==> src/rtl/link_arq_ctrl.sv <==
// Stop-and-wait ARQ sequencer for one encoder/decoder link; optional LINK_ARQ_FLUSH_EN drops held decoder packets before launch.
// Latency >= 5 cycles accept-to-done; tx_ready only in IDLE, start_ENC waits on avail_ENC, replies are popped only in LISTEN.
module link_arq_ctrl #(
  parameter int N_PKT     = 8,
  parameter int TIMEOUT   = 1465,
  parameter int MAX_RETRY = 3,
  parameter int CNT_W     = 16
) (
  input  logic             clk,
  input  logic             rst_n,
  input  logic             tx_valid,
  input  logic [N_PKT-1:0] tx_data,
  input  logic [N_PKT-1:0] tx_expected,
  output logic             tx_ready,
  output logic             start_ENC,
  output logic [N_PKT-1:0] data_ENC,
  input  logic             avail_ENC,
  input  logic [N_PKT-1:0] data_DEC,
  input  logic             avail_DEC,
  input  logic             error_DEC,
  output logic             read_DEC,
  output logic             done,
  output logic             fail,
  output logic [N_PKT-1:0] rx_data,
  output logic [CNT_W-1:0] retry_cnt,
  output logic [CNT_W-1:0] err_cnt
);

  localparam int TMR_W = (TIMEOUT > 1) ? $clog2(TIMEOUT) : 1;
  localparam int ATT_W = (MAX_RETRY > 0) ? $clog2(MAX_RETRY + 1) : 1;

  typedef enum logic [2:0] {
    S_IDLE,
    S_LAUNCH,
    S_TX_BUSY,
    S_LISTEN,
    S_CHECK,
    S_RETRY
  } state_t;

  state_t             state_q, state_d;
  logic [N_PKT-1:0]   pkt_q, pkt_d;
  logic [N_PKT-1:0]   exp_q, exp_d;
  logic [N_PKT-1:0]   cap_dat_q, cap_dat_d;
  logic               cap_err_q, cap_err_d;
  logic [N_PKT-1:0]   rx_q, rx_d;
  logic [TMR_W-1:0]   timer_q, timer_d;
  logic [ATT_W-1:0]   att_q, att_d;
  logic               seen_low_q, seen_low_d;
  logic [CNT_W-1:0]   retry_cnt_q, retry_cnt_d;
  logic [CNT_W-1:0]   err_cnt_q, err_cnt_d;

  logic launch_go;
  logic flush_rd;
  logic tmr_exp;
  logic match;
  logic can_retry;

  assign tmr_exp   = (timer_q == TMR_W'(TIMEOUT - 1));
  assign match     = !cap_err_q && (cap_dat_q == exp_q);
  assign can_retry = (att_q < ATT_W'(MAX_RETRY));

`ifdef LINK_ARQ_FLUSH_EN
  // A gap cycle after each pop lets the decoder update avail_DEC, so one
  // held packet is never popped twice.
  logic flush_gap_q, flush_gap_d;

  assign flush_rd    = (state_q == S_LAUNCH) && avail_DEC && !flush_gap_q;
  assign launch_go   = avail_ENC && !avail_DEC && !flush_gap_q;
  assign flush_gap_d = flush_rd;

  always_ff @(posedge clk or negedge rst_n) begin
    if (!rst_n) begin
      flush_gap_q <= 1'b0;
    end else begin
      flush_gap_q <= flush_gap_d;
    end
  end
`else
  assign flush_rd  = 1'b0;
  assign launch_go = avail_ENC;
`endif

  always_ff @(posedge clk or negedge rst_n) begin
    if (!rst_n) begin
      state_q <= S_IDLE;
    end else begin
      state_q <= state_d;
    end
  end

  always_comb begin
    state_d = state_q;
    case (state_q)
      S_IDLE:    if (tx_valid) state_d = S_LAUNCH;
      S_LAUNCH:  if (launch_go) state_d = S_TX_BUSY;
      S_TX_BUSY: if (seen_low_q && avail_ENC) state_d = S_LISTEN;
      S_LISTEN: begin
        // A reply arriving on the expiry cycle still wins over the timeout.
        if (avail_DEC)    state_d = S_CHECK;
        else if (tmr_exp) state_d = S_RETRY;
      end
      S_CHECK:   state_d = match ? S_IDLE : S_RETRY;
      S_RETRY:   state_d = can_retry ? S_LAUNCH : S_IDLE;
      default:   state_d = S_IDLE;
    endcase
  end

  always_comb begin
    tx_ready  = (state_q == S_IDLE);
    start_ENC = (state_q == S_LAUNCH) && launch_go;
    read_DEC  = ((state_q == S_LISTEN) && avail_DEC) || flush_rd;
    done      = (state_q == S_CHECK) && match;
    fail      = (state_q == S_RETRY) && !can_retry;
  end

  always_comb begin
    pkt_d       = pkt_q;
    exp_d       = exp_q;
    cap_dat_d   = cap_dat_q;
    cap_err_d   = cap_err_q;
    rx_d        = rx_q;
    timer_d     = timer_q;
    att_d       = att_q;
    seen_low_d  = seen_low_q;
    retry_cnt_d = retry_cnt_q;
    err_cnt_d   = err_cnt_q;
    case (state_q)
      S_IDLE: begin
        if (tx_valid) begin
          pkt_d = tx_data;
          exp_d = tx_expected;
          att_d = '0;
        end
      end
      S_LAUNCH: begin
        seen_low_d = 1'b0;
      end
      S_TX_BUSY: begin
        // The encoder must be seen busy before its idle counts as finished.
        if (!avail_ENC) seen_low_d = 1'b1;
        timer_d = '0;
      end
      S_LISTEN: begin
        timer_d = timer_q + TMR_W'(1);
        if (avail_DEC) begin
          cap_dat_d = data_DEC;
          cap_err_d = error_DEC;
        end
      end
      S_CHECK: begin
        if (match) begin
          rx_d = cap_dat_q;
        end else if (err_cnt_q != '1) begin
          err_cnt_d = err_cnt_q + CNT_W'(1);
        end
      end
      S_RETRY: begin
        if (can_retry) begin
          att_d = att_q + ATT_W'(1);
          if (retry_cnt_q != '1) retry_cnt_d = retry_cnt_q + CNT_W'(1);
        end
      end
      default: ;
    endcase
  end

  always_ff @(posedge clk or negedge rst_n) begin
    if (!rst_n) begin
      pkt_q       <= '0;
      exp_q       <= '0;
      cap_dat_q   <= '0;
      cap_err_q   <= 1'b0;
      rx_q        <= '0;
      timer_q     <= '0;
      att_q       <= '0;
      seen_low_q  <= 1'b0;
      retry_cnt_q <= '0;
      err_cnt_q   <= '0;
    end else begin
      pkt_q       <= pkt_d;
      exp_q       <= exp_d;
      cap_dat_q   <= cap_dat_d;
      cap_err_q   <= cap_err_d;
      rx_q        <= rx_d;
      timer_q     <= timer_d;
      att_q       <= att_d;
      seen_low_q  <= seen_low_d;
      retry_cnt_q <= retry_cnt_d;
      err_cnt_q   <= err_cnt_d;
    end
  end

  assign data_ENC  = pkt_q;
  assign rx_data   = rx_q;
  assign retry_cnt = retry_cnt_q;
  assign err_cnt   = err_cnt_q;

  a_done_fail_excl: assert property (@(posedge clk) disable iff (!rst_n) !(done && fail));
  a_start_needs_enc: assert property (@(posedge clk) disable iff (!rst_n) start_ENC |-> avail_ENC);
  a_read_needs_dec: assert property (@(posedge clk) disable iff (!rst_n) read_DEC |-> avail_DEC);

endmodule

==> config.mk <==
export PLATFORM = ihp-sg13g2
export DESIGN_NAME = link_arq_ctrl
export DESIGN_NICKNAME = d
export VERILOG_FILES = /design/src/rtl/link_arq_ctrl.sv
export SDC_FILE = /design/constraint.sdc
export NUM_CORES = 1
export LEC_CHECK = 0
export ABC_AREA = 1
export BUFFER_PORTS_ARGS = -buffer_cell sg13g2_buf_4
export CAP_MARGIN = 5
export CORE_UTILIZATION = 55
export CTS_CLUSTER_SIZE = 6
export DETAILED_ROUTE_END_ITERATION = 10
export PLACE_DENSITY = 0.82
export SLEW_MARGIN = 20
export SYNTH_ARGS = -nofsm -noshare
export SYNTH_HDL_FRONTEND = slang
export SYNTH_SLANG_ARGS = --single-unit
==> constraint.sdc <==
create_clock -name clk -period 2.4 [get_ports clk]
set_input_delay 0 -clock clk [delete_from_list [all_inputs] [get_ports clk]]
set_output_delay 0 -clock clk [all_outputs]
set_load 0.02 [all_outputs]
==> reports/summary.txt, run 1 <==
Total power: 4.28 mW
Final design utilization: 0.731
Highest Clock Rate: 475 MHz
Vias in the first global route: 3557
Setup CP Type: reg2reg
Status: finished with violations
Crit path DAT: 2.32 ns
Synthesis-stage register bit count: 82
Most common cell after layout, fill and taps aside: buf_4
CTS tree: built
Vias per inst: 5.74
Unrepaired setup endpoints after global routing: no
Well Taps: 0
Starting density of the core: 0.561
GRT Residual Overflow: 0
Synth warn: 1
Tmin final: 2.10 ns
# Post-CTS Setup Buffers: 0
Final hold vios: 0
Fin Hold WS: 0.0487 ns
Final Wtd Congestion: 0.504
DR vias: 3458
Synth Cell Area: 7330 um2
Antenna-violating nets left: 0
Final nets: 620
Dpl ws: 0.356 ns
Commonest non-fill, non-tap cells in the layout: buf_4 (83), dfrbpq_1 (82), inv_1 (64)
Clock Sinks: 82
Syn nets: 472
Max Slew Vio Count: 0
Max-slew headroom: 0.904
Area of the core: 13100 um2
Slew @ Worst Pin: 0.242 ns
Routed wire length: 14100 um
CTS buffer count: 17
Antenna diodes: 0
Worst Path Required: 2.62 ns
Worst setup EP type: register
Max Cap Viol: 0
Cells after synthesis: 442
Sequential share of the synthesized area: 0.548
Largest net degree at the start of global routing: 17
Syn avg cell area: 16.6 um2
First-pass GRT wire length: 23300 um
Ranking of synthesized cells by area: dfrbpq_1 (55%), nand2_1 (6.0%), nand3_1 (5.3%), inv_1 (3.7%), mux2_1 (3.7%)
Die W: 150 um
Post-DP HPWL: 10200 um
Non-Filler Instances: 602
Maximum vdd drop: 4390 uV
H-tree level count: 4
Layout cell share with drive strength beyond 1: 0.218
Leakage: 297 nW
Pins over their fanout limit: 1
Port Buffers: 82
Initial antenna violation count: 0
Worst-path clk slew: 0.04 ns
Area Growth Syn to Fin: 30.1%
Max FO, Critical Path: 8
Vert. Die Dim: 150 um
Drt drc: 0
DRT Pass-1 Iters: 4
Worst-skew pair later-pin latency: 0.34 ns
Initial drt markers: 236
Inst Count DP: 541
Final Setup Violations: 0
Area leader, netlist: dfrbpq_1
Fin area: 9540 um2
All-layer global routing usage: 0.0899
I/O pin count: 83
Pwr dens: 449 nW/um2
Wire per inst: 23.5 um
Nature of the critical path startpoint: register
Std cell rows: 30
Setup_tns: 0 ns
Worst Hold Class: in2reg
Netlist cell types: 25
Synth top area share: 0.548
Final period util: 0.877
Fin Clk Skew: 0.00615 ns
Failing checks: fanout limit
CTS root buf: buf_4
Clk buf depth: 2
Die area: 22600 um2
Setup ws final: 0.296 ns
Placement Cell Area: 8590 um2
-- flip-flops by register name, summed over array words and instances (netlist names) --
name / flops
err_cnt: 16
cap_dat_q: 8
retry_cnt: 16
exp_q: 8
data_ENC: 8
cap_err_q: 1
rx_data: 8
state_q: 3
att_q: 2
timer_q: 11
seen_low_q: 1
-- power by group --
group          internal, mW  switching [mW]  total, mW
Combinational         0.431           0.485      0.916
Sequential             2.32           0.164       2.48
Clock                 0.520           0.370      0.890
-- cells by family (layout without fill, tap and decap cells) --
kind of cell / after synthesis / in the layout / synth area share
DFF: 82 / 82 / 0.548
xor gates and xnor gates: 20 / 20 / 0.0396
buffers and inverters: 64 / 224 / 0.0594
muxes: 15 / 15 / 0.0371
and+or+nand+nor: 214 / 214 / 0.256
AOI/OAI and AO/OA: 47 / 47 / 0.0601
-- final timing paths --
check | startpoint | to | slack (ns) | cells after the start
max in group asynchronous | rst_n | data_ENC[6]$_DFFE_PN0P_ | 1.42 | 5
min reg2reg | rx_data[5]$_DFFE_PN0P_ | rx_data[5]$_DFFE_PN0P_ | 0.31 | 2
min in group asynchronous | rst_n | timer_q[3]$_DFFE_PN0P_ | 0.25 | 2
max | err_cnt[0]$_DFFE_PN0P_ | err_cnt[2]$_DFFE_PN0P_ | 0.30 | 11
max reg2reg | err_cnt[0]$_DFFE_PN0P_ | err_cnt[2]$_DFFE_PN0P_ | 0.30 | 11
min | tx_valid | exp_q[6]$_DFFE_PN0P_ | 0.05 | 3
-- metal layers --
| layer | part of all wire | routed length (um) | up-vias | GRT usage |
|---|---|---|---|---|
| Metal2 | 0.58 | 8210 | 1586 | 0.248 |
| Metal4 | 0.014 | 192 | 0 | 0 |
| Metal5 | 0 | 0 | - | 0 |
| Metal3 | 0.41 | 5750 | 56 | 0.126 |
| Metal1 | - | - | 1816 | - |
-- cell usage after synthesis --
cell / n
nand3_1: 43
a21oi_2: 1
nor2_1: 35
nor4_1: 3
a221oi_1: 1
buf_1: 7
nand2b_1: 2
nor2b_1: 14
a21o_1: 1
mux2_1: 15
nor3_1: 18
inv_1: 50
dfrbpq_1: 82
a21oi_1: 22
nand4_1: 6
nand2_1: 61
xnor2_1: 12
buf_4: 4
nand2_2: 24
xor2_1: 8
buf_8: 2
nor3_2: 6
inv_2: 1
nand3b_1: 2
o21ai_1: 22
-- layout make-up --
type	count	area (um2)
Sequential cell	82	4020
Fill cell	564	3520
Multi-Input combinational cell	296	2880
Timing Repair Buffer	142	1900
Clock buffer	17	392
Inverter	51	279
Clock inverter	14	76.2
-- worst max-delay path, stage by stage (launching register included) --
cell and delay (ns):
dfrbpq_1 0.25, nand2_2 0.11, nor3_2 0.18, nand4_1 0.24
nor3_2 0.21, nand3_1 0.23, nor3_2 0.16, nand3_1 0.14
buf_1 0.15, buf_1 0.17, nand3_1 0.09, nand2_1 0.06
-- timing repair --
item | 4_1_cts | 5_1_grt
hold endpoints to repair | 31 | 2
hold buffers | 29 | 1
resized for setup | 0 | 0
(Power assumes the default switching activity.)
==> inputs of run 2 (changes only) <==
Clock period 2.4 ns to 2.35 ns, I/O delays scaled along.
==> run 2 against run 1 <==
The flow still finishes with violations (fanout limit). Clock skew is essentially flat. Sequential share of layout area is the same. Hold slack lost 0.0030 ns. Register-to-register slack lost 0.05 ns. Non-clock buffer count is the same. Utilization is the same. Count of clock-buffer cells in the layout is the same. Critical path depth is the same. Total power grew 2.1%. Critical path type unchanged.
==> reports/summary.txt, run 2 (same netlist as run 1, synthesis figures left out) <==
Clock Sinks: 82 (unchanged)
Die W: 150 um (unchanged)
Failing checks: fanout limit
DRT Pass-1 Iters: 4 (unchanged)
Area Growth Syn to Fin: 30.1% (unchanged)
Commonest non-fill, non-tap cells in the layout: buf_4 (83), dfrbpq_1 (82), inv_1 (64)
# Post-CTS Setup Buffers: 0 (unchanged)
I/O pin count: 83 (unchanged)
Die area: 22600 um2 (unchanged)
Setup ws final: 0.244 ns (-0.0513 ns)
Unrepaired setup endpoints after global routing: no
Reg2Reg Launch Point: err_cnt[0]$_DFFE_PN0P_
Seq. cell area: 4020 um2 (unchanged)
Leakage: 294 nW (-0.93%)
Well Taps: 0 (unchanged)
Initial antenna violation count: 0 (unchanged)
Min-Delay Endpoint: data_ENC[1]$_DFFE_PN0P_
Routed wire length: 14000 um (-0.96%)
Maximum vdd drop: 5880 uV (+34%)
First-pass GRT wire length: 22500 um (-3.2%)
CTS tree: built
Area of the core: 13100 um2 (unchanged)
Combinational share of power: 0.215 (about the same)
Pins over their fanout limit: 1 (unchanged)
Net Sw Frac: 0.237 (-0.000269)
Post-DP HPWL: 10200 um (-0.62%)
R2R Setup Slk: 0.24 ns (-0.05 ns)
Hold depth: 3 (unchanged)
CTS root buf: buf_4
Fin Hold WS: 0.0457 ns (-0.00299 ns)
Max-slew headroom: 0.896 (-0.00802)
Fillers: 569 (+0.89%)
Multi-input logic area: 2880 um2 (unchanged)
Final design utilization: 0.731 (unchanged)
DR vias: 3347 (-3.2%)
Largest net degree at the start of global routing: 17 (unchanged)
Final Wtd Congestion: 0.504 (about the same)
All-layer global routing usage: 0.0880 (-0.00192)
Setup CP Type: reg2reg
Highest Clock Rate: 475 MHz (about the same)
Antenna diodes: 0 (unchanged)
Worst-skew pair later-pin latency: 0.33 ns (about the same)
Tmin final: 2.11 ns (+0.00133 ns)
Final hold vios: 0 (unchanged)
GRT Residual Overflow: 0 (unchanged)
Nature of the critical path startpoint: register
Vias in the first global route: 3499 (-1.6%)
Crit path DAT: 2.32 ns (about the same)
Clk buf depth: 2 (unchanged)
Reg-to-reg critical path endpoint: err_cnt[7]$_DFFE_PN0P_
Internal power: 3.34 mW (+2.1%)
Worst setup EP type: register
Layout cell share with drive strength beyond 1: 0.218 (unchanged)
Fin Clk Skew: 0.00590 ns (-0.000255 ns)
Starting density of the core: 0.561 (unchanged)
Fin area: 9540 um2 (unchanged)
Final period util: 0.896 (+0.0192)
Min-delay src: tx_valid
Worst Path Required: 2.57 ns (-0.05 ns)
Total power: 4.37 mW (+2.1%)
Inst Count DP: 541 (unchanged)
Most common cell after layout, fill and taps aside: buf_4
Status: finished with violations
Slew @ Worst Pin: 0.262 ns (+0.0201 ns)
Max Cap Viol: 0 (unchanged)
Initial drt markers: 220 (-6.8%)
Max Slew Vio Count: 0 (unchanged)
Clock share of power: 0.207 (about the same)
Placement Cell Area: 8590 um2 (unchanged)
Std cell rows: 30 (unchanged)
Antenna-violating nets left: 0 (unchanged)
Pwr dens: 458 nW/um2 (+2.1%)
Worst-path clk slew: 0.04 ns (about the same)
H-tree level count: 4 (unchanged)
R2R depth: 11 (unchanged)
Psw: 1.04 mW (+2.0%)
Seq pwr share: 0.579 (about the same)
Vias per inst: 5.56 (-3.2%)
Wire per inst: 23.3 um (-0.96%)
Post-cts sizing count: 0 (unchanged)
Vert. Die Dim: 150 um (unchanged)
Worst Hold Class: in2reg
Final nets: 620 (unchanged)
Drt drc: 0 (unchanged)
Port Buffers: 82 (unchanged)
Final Setup Violations: 0 (unchanged)
Non-Filler Instances: 602 (unchanged)
Dpl ws: 0.286 ns (-0.0701 ns)
CTS buffer count: 17 (unchanged)
Setup_tns: 0 ns (unchanged)
Max FO, Critical Path: 8 (unchanged)
Hold buffers post-CTS: 29 (unchanged)
## run 2: cell counts in the layout (fill, tap and decap cells not counted)
No cell type changed its count.
## run 2: worst max path at each step
stage	start	endpoint	slack, ns	cells after the start
global placement	retry_cnt[1]$_DFFE_PN0P_	retry_cnt[2]$_DFFE_PN0P_	0.39	11
global route	retry_cnt[0]$_DFFE_PN0P_	retry_cnt[1]$_DFFE_PN0P_	0.04	11
CTS	err_cnt[0]$_DFFE_PN0P_	err_cnt[7]$_DFFE_PN0P_	0.25	11
floorplan	retry_cnt[0]$_DFFE_PN0P_	retry_cnt[4]$_DFFE_PN0P_	0.66	12
finish	err_cnt[0]$_DFFE_PN0P_	err_cnt[7]$_DFFE_PN0P_	0.24	11
detailed placement	err_cnt[0]$_DFFE_PN0P_	err_cnt[7]$_DFFE_PN0P_	0.29	11
## run 2: power by group through the flow
stage	Clock [mW]	Combinational, mW	Sequential (mW)
6_report	0.904	0.939	2.53
5_1_grt	0.982	1.03	2.56
4_1_cts	0.925	0.933	2.53
3_5_place_dp	0	0.890	2.55
3_3_place_gp	0	0.866	2.53
2_1_floorplan	0	0.493	2.57
## run 2: layer usage
layer / routed length, um / up-vias / track usage
Metal1: - / 1815 / -
Metal2: 8050 / 1468 / 0.237
Metal3: 5610 / 64 / 0.124
Metal4: 344 / 0 / 0.00489
Metal5: 0 / - / 0
## run 2: final cells by class
class,instances,area share
multi-input combinational,296,0.302
timing repair buffer,142,0.199
clock inverter,14,0.00798
sequential,82,0.421
inverter,51,0.0293
clock buffer,17,0.0411
## run 2: worst max-delay path, stage by stage (launching register included)
cell      delay [ns]
dfrbpq_1        0.25
nand2_2         0.10
nor3_2          0.17
nand4_1         0.24
nor3_2          0.22
nand3_1         0.22
nor3_2          0.16
nand3_1         0.14
nand2_2         0.14
buf_1           0.23
nand2_2         0.08
nand2_1         0.04
==> inputs of run 3 (changes only) <==
Settings changed: BUFFER_PORTS_ARGS -buffer_cell sg13g2_buf_4 to -buffer_cell sg13g2_buf_2.
==> run 3 against run 2 <==
The run still ends with fanout limit unresolved. Setup slack better by 0.047 ns. Total power down 2.1%. Clock power about the same. Count of clock-buffer cells in the layout unchanged. Combinational power down 9.2%. Final area down 5.1%. Flip-flop and latch count unchanged. First-iteration DRC count down 30%. Hold slack better by 0.027 ns. Register-to-register slack better by 0.05 ns. Die area unchanged. Final cell count down 0.50%. Critical path type unchanged. Highest routed layer unchanged.
==> reports/summary.txt, run 3 (same netlist as run 1, synthesis figures left out) <==
Final Wtd Congestion: 0.509 (+0.99%)
Commonest non-fill, non-tap cells in the layout: dfrbpq_1 (82), buf_2 (82), inv_1 (64)
Tmin final: 2.06 ns (-0.0467 ns)
Wire per inst: 22.5 um (-3.4%)
Fillers: 615 (+8.1%)
Drt drc: 0 (unchanged)
Max Cap Viol: 0 (unchanged)
Crit path max-delay family: simple AND/OR/NAND/NOR gates
Worst-skew pair later-pin latency: 0.34 ns (about the same)
Worst setup EP type: register
Worst-path cell chain: nand2_2 > nor3_2 > nand4_1 > nor3_2 > nand3_1 > nor3_2 > nand3_1 > nand2_2 > buf_1 > nand2_1 > nand2_1
Unrepaired setup endpoints after global routing: no
DRT Pass-1 Iters: 4 (unchanged)
Leakage: 310 nW (+5.4%)
Die W: 150 um (unchanged)
Vias per inst: 5.64 (+1.5%)
Initial drt markers: 154 (-30%)
Largest stage delay, worst path: 0.24 ns (about the same)
Setup CP Type: reg2reg
Routed wire length: 13500 um (-3.9%)
Critical path's slowest cell: dfrbpq_1
Well Taps: 0 (unchanged)
Clock Sinks: 82 (unchanged)
R2R Setup Slk: 0.29 ns (+0.05 ns)
Worst-path clk slew: 0.04 ns (about the same)
Worst Path Buf+Inv: 1 (unchanged)
Largest net degree at the start of global routing: 17 (unchanged)
Inst Count DP: 540 (-0.18%)
Setup_tns: 0 ns (unchanged)
Max-slew headroom: 0.887 (-0.00857)
Layout cell share with drive strength beyond 1: 0.219 (+0.00109)
Placement Cell Area: 8130 um2 (-5.3%)
CTS buffer count: 17 (unchanged)
First-pass GRT wire length: 22100 um (-1.7%)
Pins over their fanout limit: 1 (unchanged)
Die area: 22600 um2 (unchanged)
Max Slew Vio Count: 0 (unchanged)
Slew @ Worst Pin: 0.283 ns (+0.0215 ns)
DR vias: 3379 (+0.96%)
Max FO, Critical Path: 8 (unchanged)
H-tree level count: 4 (unchanged)
Port Buffers: 82 (unchanged)
Area Growth Syn to Fin: 23.5%
I/O pin count: 83 (unchanged)
Status: finished with violations
Starting density of the core: 0.561 (unchanged)
Non-Filler Instances: 599 (-0.50%)
Maximum vdd drop: 6800 uV (+16%)
Area of the core: 13100 um2 (unchanged)
Antenna diodes: 0 (unchanged)
Final Setup Violations: 0 (unchanged)
Fin Clk Skew: 0.00592 ns (+0.0000218 ns)
CTS root buf: buf_4
Worst Path Required: 2.57 ns (about the same)
Initial antenna violation count: 0 (unchanged)
Failing checks: fanout limit
Pwr dens: 473 nW/um2 (+3.2%)
Nature of the critical path startpoint: register
Final hold vios: 0 (unchanged)
GRT Residual Overflow: 0 (unchanged)
Std cell rows: 30 (unchanged)
Vias in the first global route: 3446 (-1.5%)
Most frequent cell on the critical path: nor3_2
Highest Clock Rate: 486 MHz (+2.3%)
All-layer global routing usage: 0.0854 (-0.00264)
Final nets: 617 (-0.48%)
Vert. Die Dim: 150 um (unchanged)
Crit path DAT: 2.28 ns (-0.04 ns)
Worst Hold Class: in2reg
Final period util: 0.876 (-0.0199)
CTS tree: built
Antenna-violating nets left: 0 (unchanged)
Fin Hold WS: 0.0725 ns (+0.0268 ns)
Fin area: 9060 um2 (-5.1%)
Post-cts sizing count: 0 (unchanged)
Clk buf depth: 2 (unchanged)
Post-DP HPWL: 9970 um (-1.8%)
run 3: changes by cell type in the layout (fill, tap and decap cells not counted), sizes merged:
cell / change
dlygate4sd3: -2
buf: -1
run 3: area by class of cell:
class | instances | area, um2 | area share
repair buffers | 139 | 1410 | 0.156
inverters | 51 | 279 | 0.0308
clock buffers | 17 | 392 | 0.0433
clock inverters | 14 | 76.2 | 0.00841
multi-input cells | 296 | 2880 | 0.318
flip-flops and latches | 82 | 4020 | 0.444
run 3: what timing repair did:
item | in CTS | in global routing
endpoints found under the hold margin | 31 | 0
setup buffers | 0 | 0
endpoints found under the setup margin | 0 | 0
hold buffers | 28 | 0
run 3: final timing paths:
check,cells after the start,start,to
worst min register to register,2,retry_cnt[3]$_DFFE_PN0P_,retry_cnt[3]$_DFFE_PN0P_
worst max-delay path,11,err_cnt[0]$_DFFE_PN0P_,err_cnt[1]$_DFFE_PN0P_
min in group asynchronous,2,rst_n,cap_dat_q[4]$_DFFE_PN0P_
worst max register to register,11,err_cnt[0]$_DFFE_PN0P_,err_cnt[1]$_DFFE_PN0P_
worst min-delay path,4,tx_valid,exp_q[1]$_DFFE_PN0P_
max in group asynchronous,4,rst_n,data_ENC[1]$_DFFE_PN0P_
run 3: worst register-to-register path: stages (launching register included):
cell and delay (ns):
dfrbpq_1 0.24, nand2_2 0.10, nor3_2 0.16, nand4_1 0.24, nor3_2 0.20, nand3_1 0.21
nor3_2 0.16, nand3_1 0.15, nand2_2 0.12, buf_1 0.23, nand2_1 0.09, nand2_1 0.05
run 3: power breakdown:
part           internal, mW  total, mW  switching (mW)
combinational         0.365      0.853           0.488
clock                 0.531      0.906           0.374
sequential             2.36       2.52           0.159
total                  3.26       4.28            1.02
run 3: per-stage QoR:
stage	total power [mW]	setup WS, ns	util
6_report	4.28	0.291	0.693
5_1_grt	4.47	0.0707	0.693
4_1_cts	4.29	0.295	0.693
3_5_place_dp	3.36	0.321	0.623
3_3_place_gp	3.32	0.433	0.623
2_1_floorplan	3.07	0.661	-
run 3: routing by layer:
layer   GRT usage  wire (um)  vias up
Metal2      0.231       7640     1501
Metal1          -          -     1816
Metal5          0          0        -
Metal3      0.123       5530       62
Metal4   0.000611        287        0
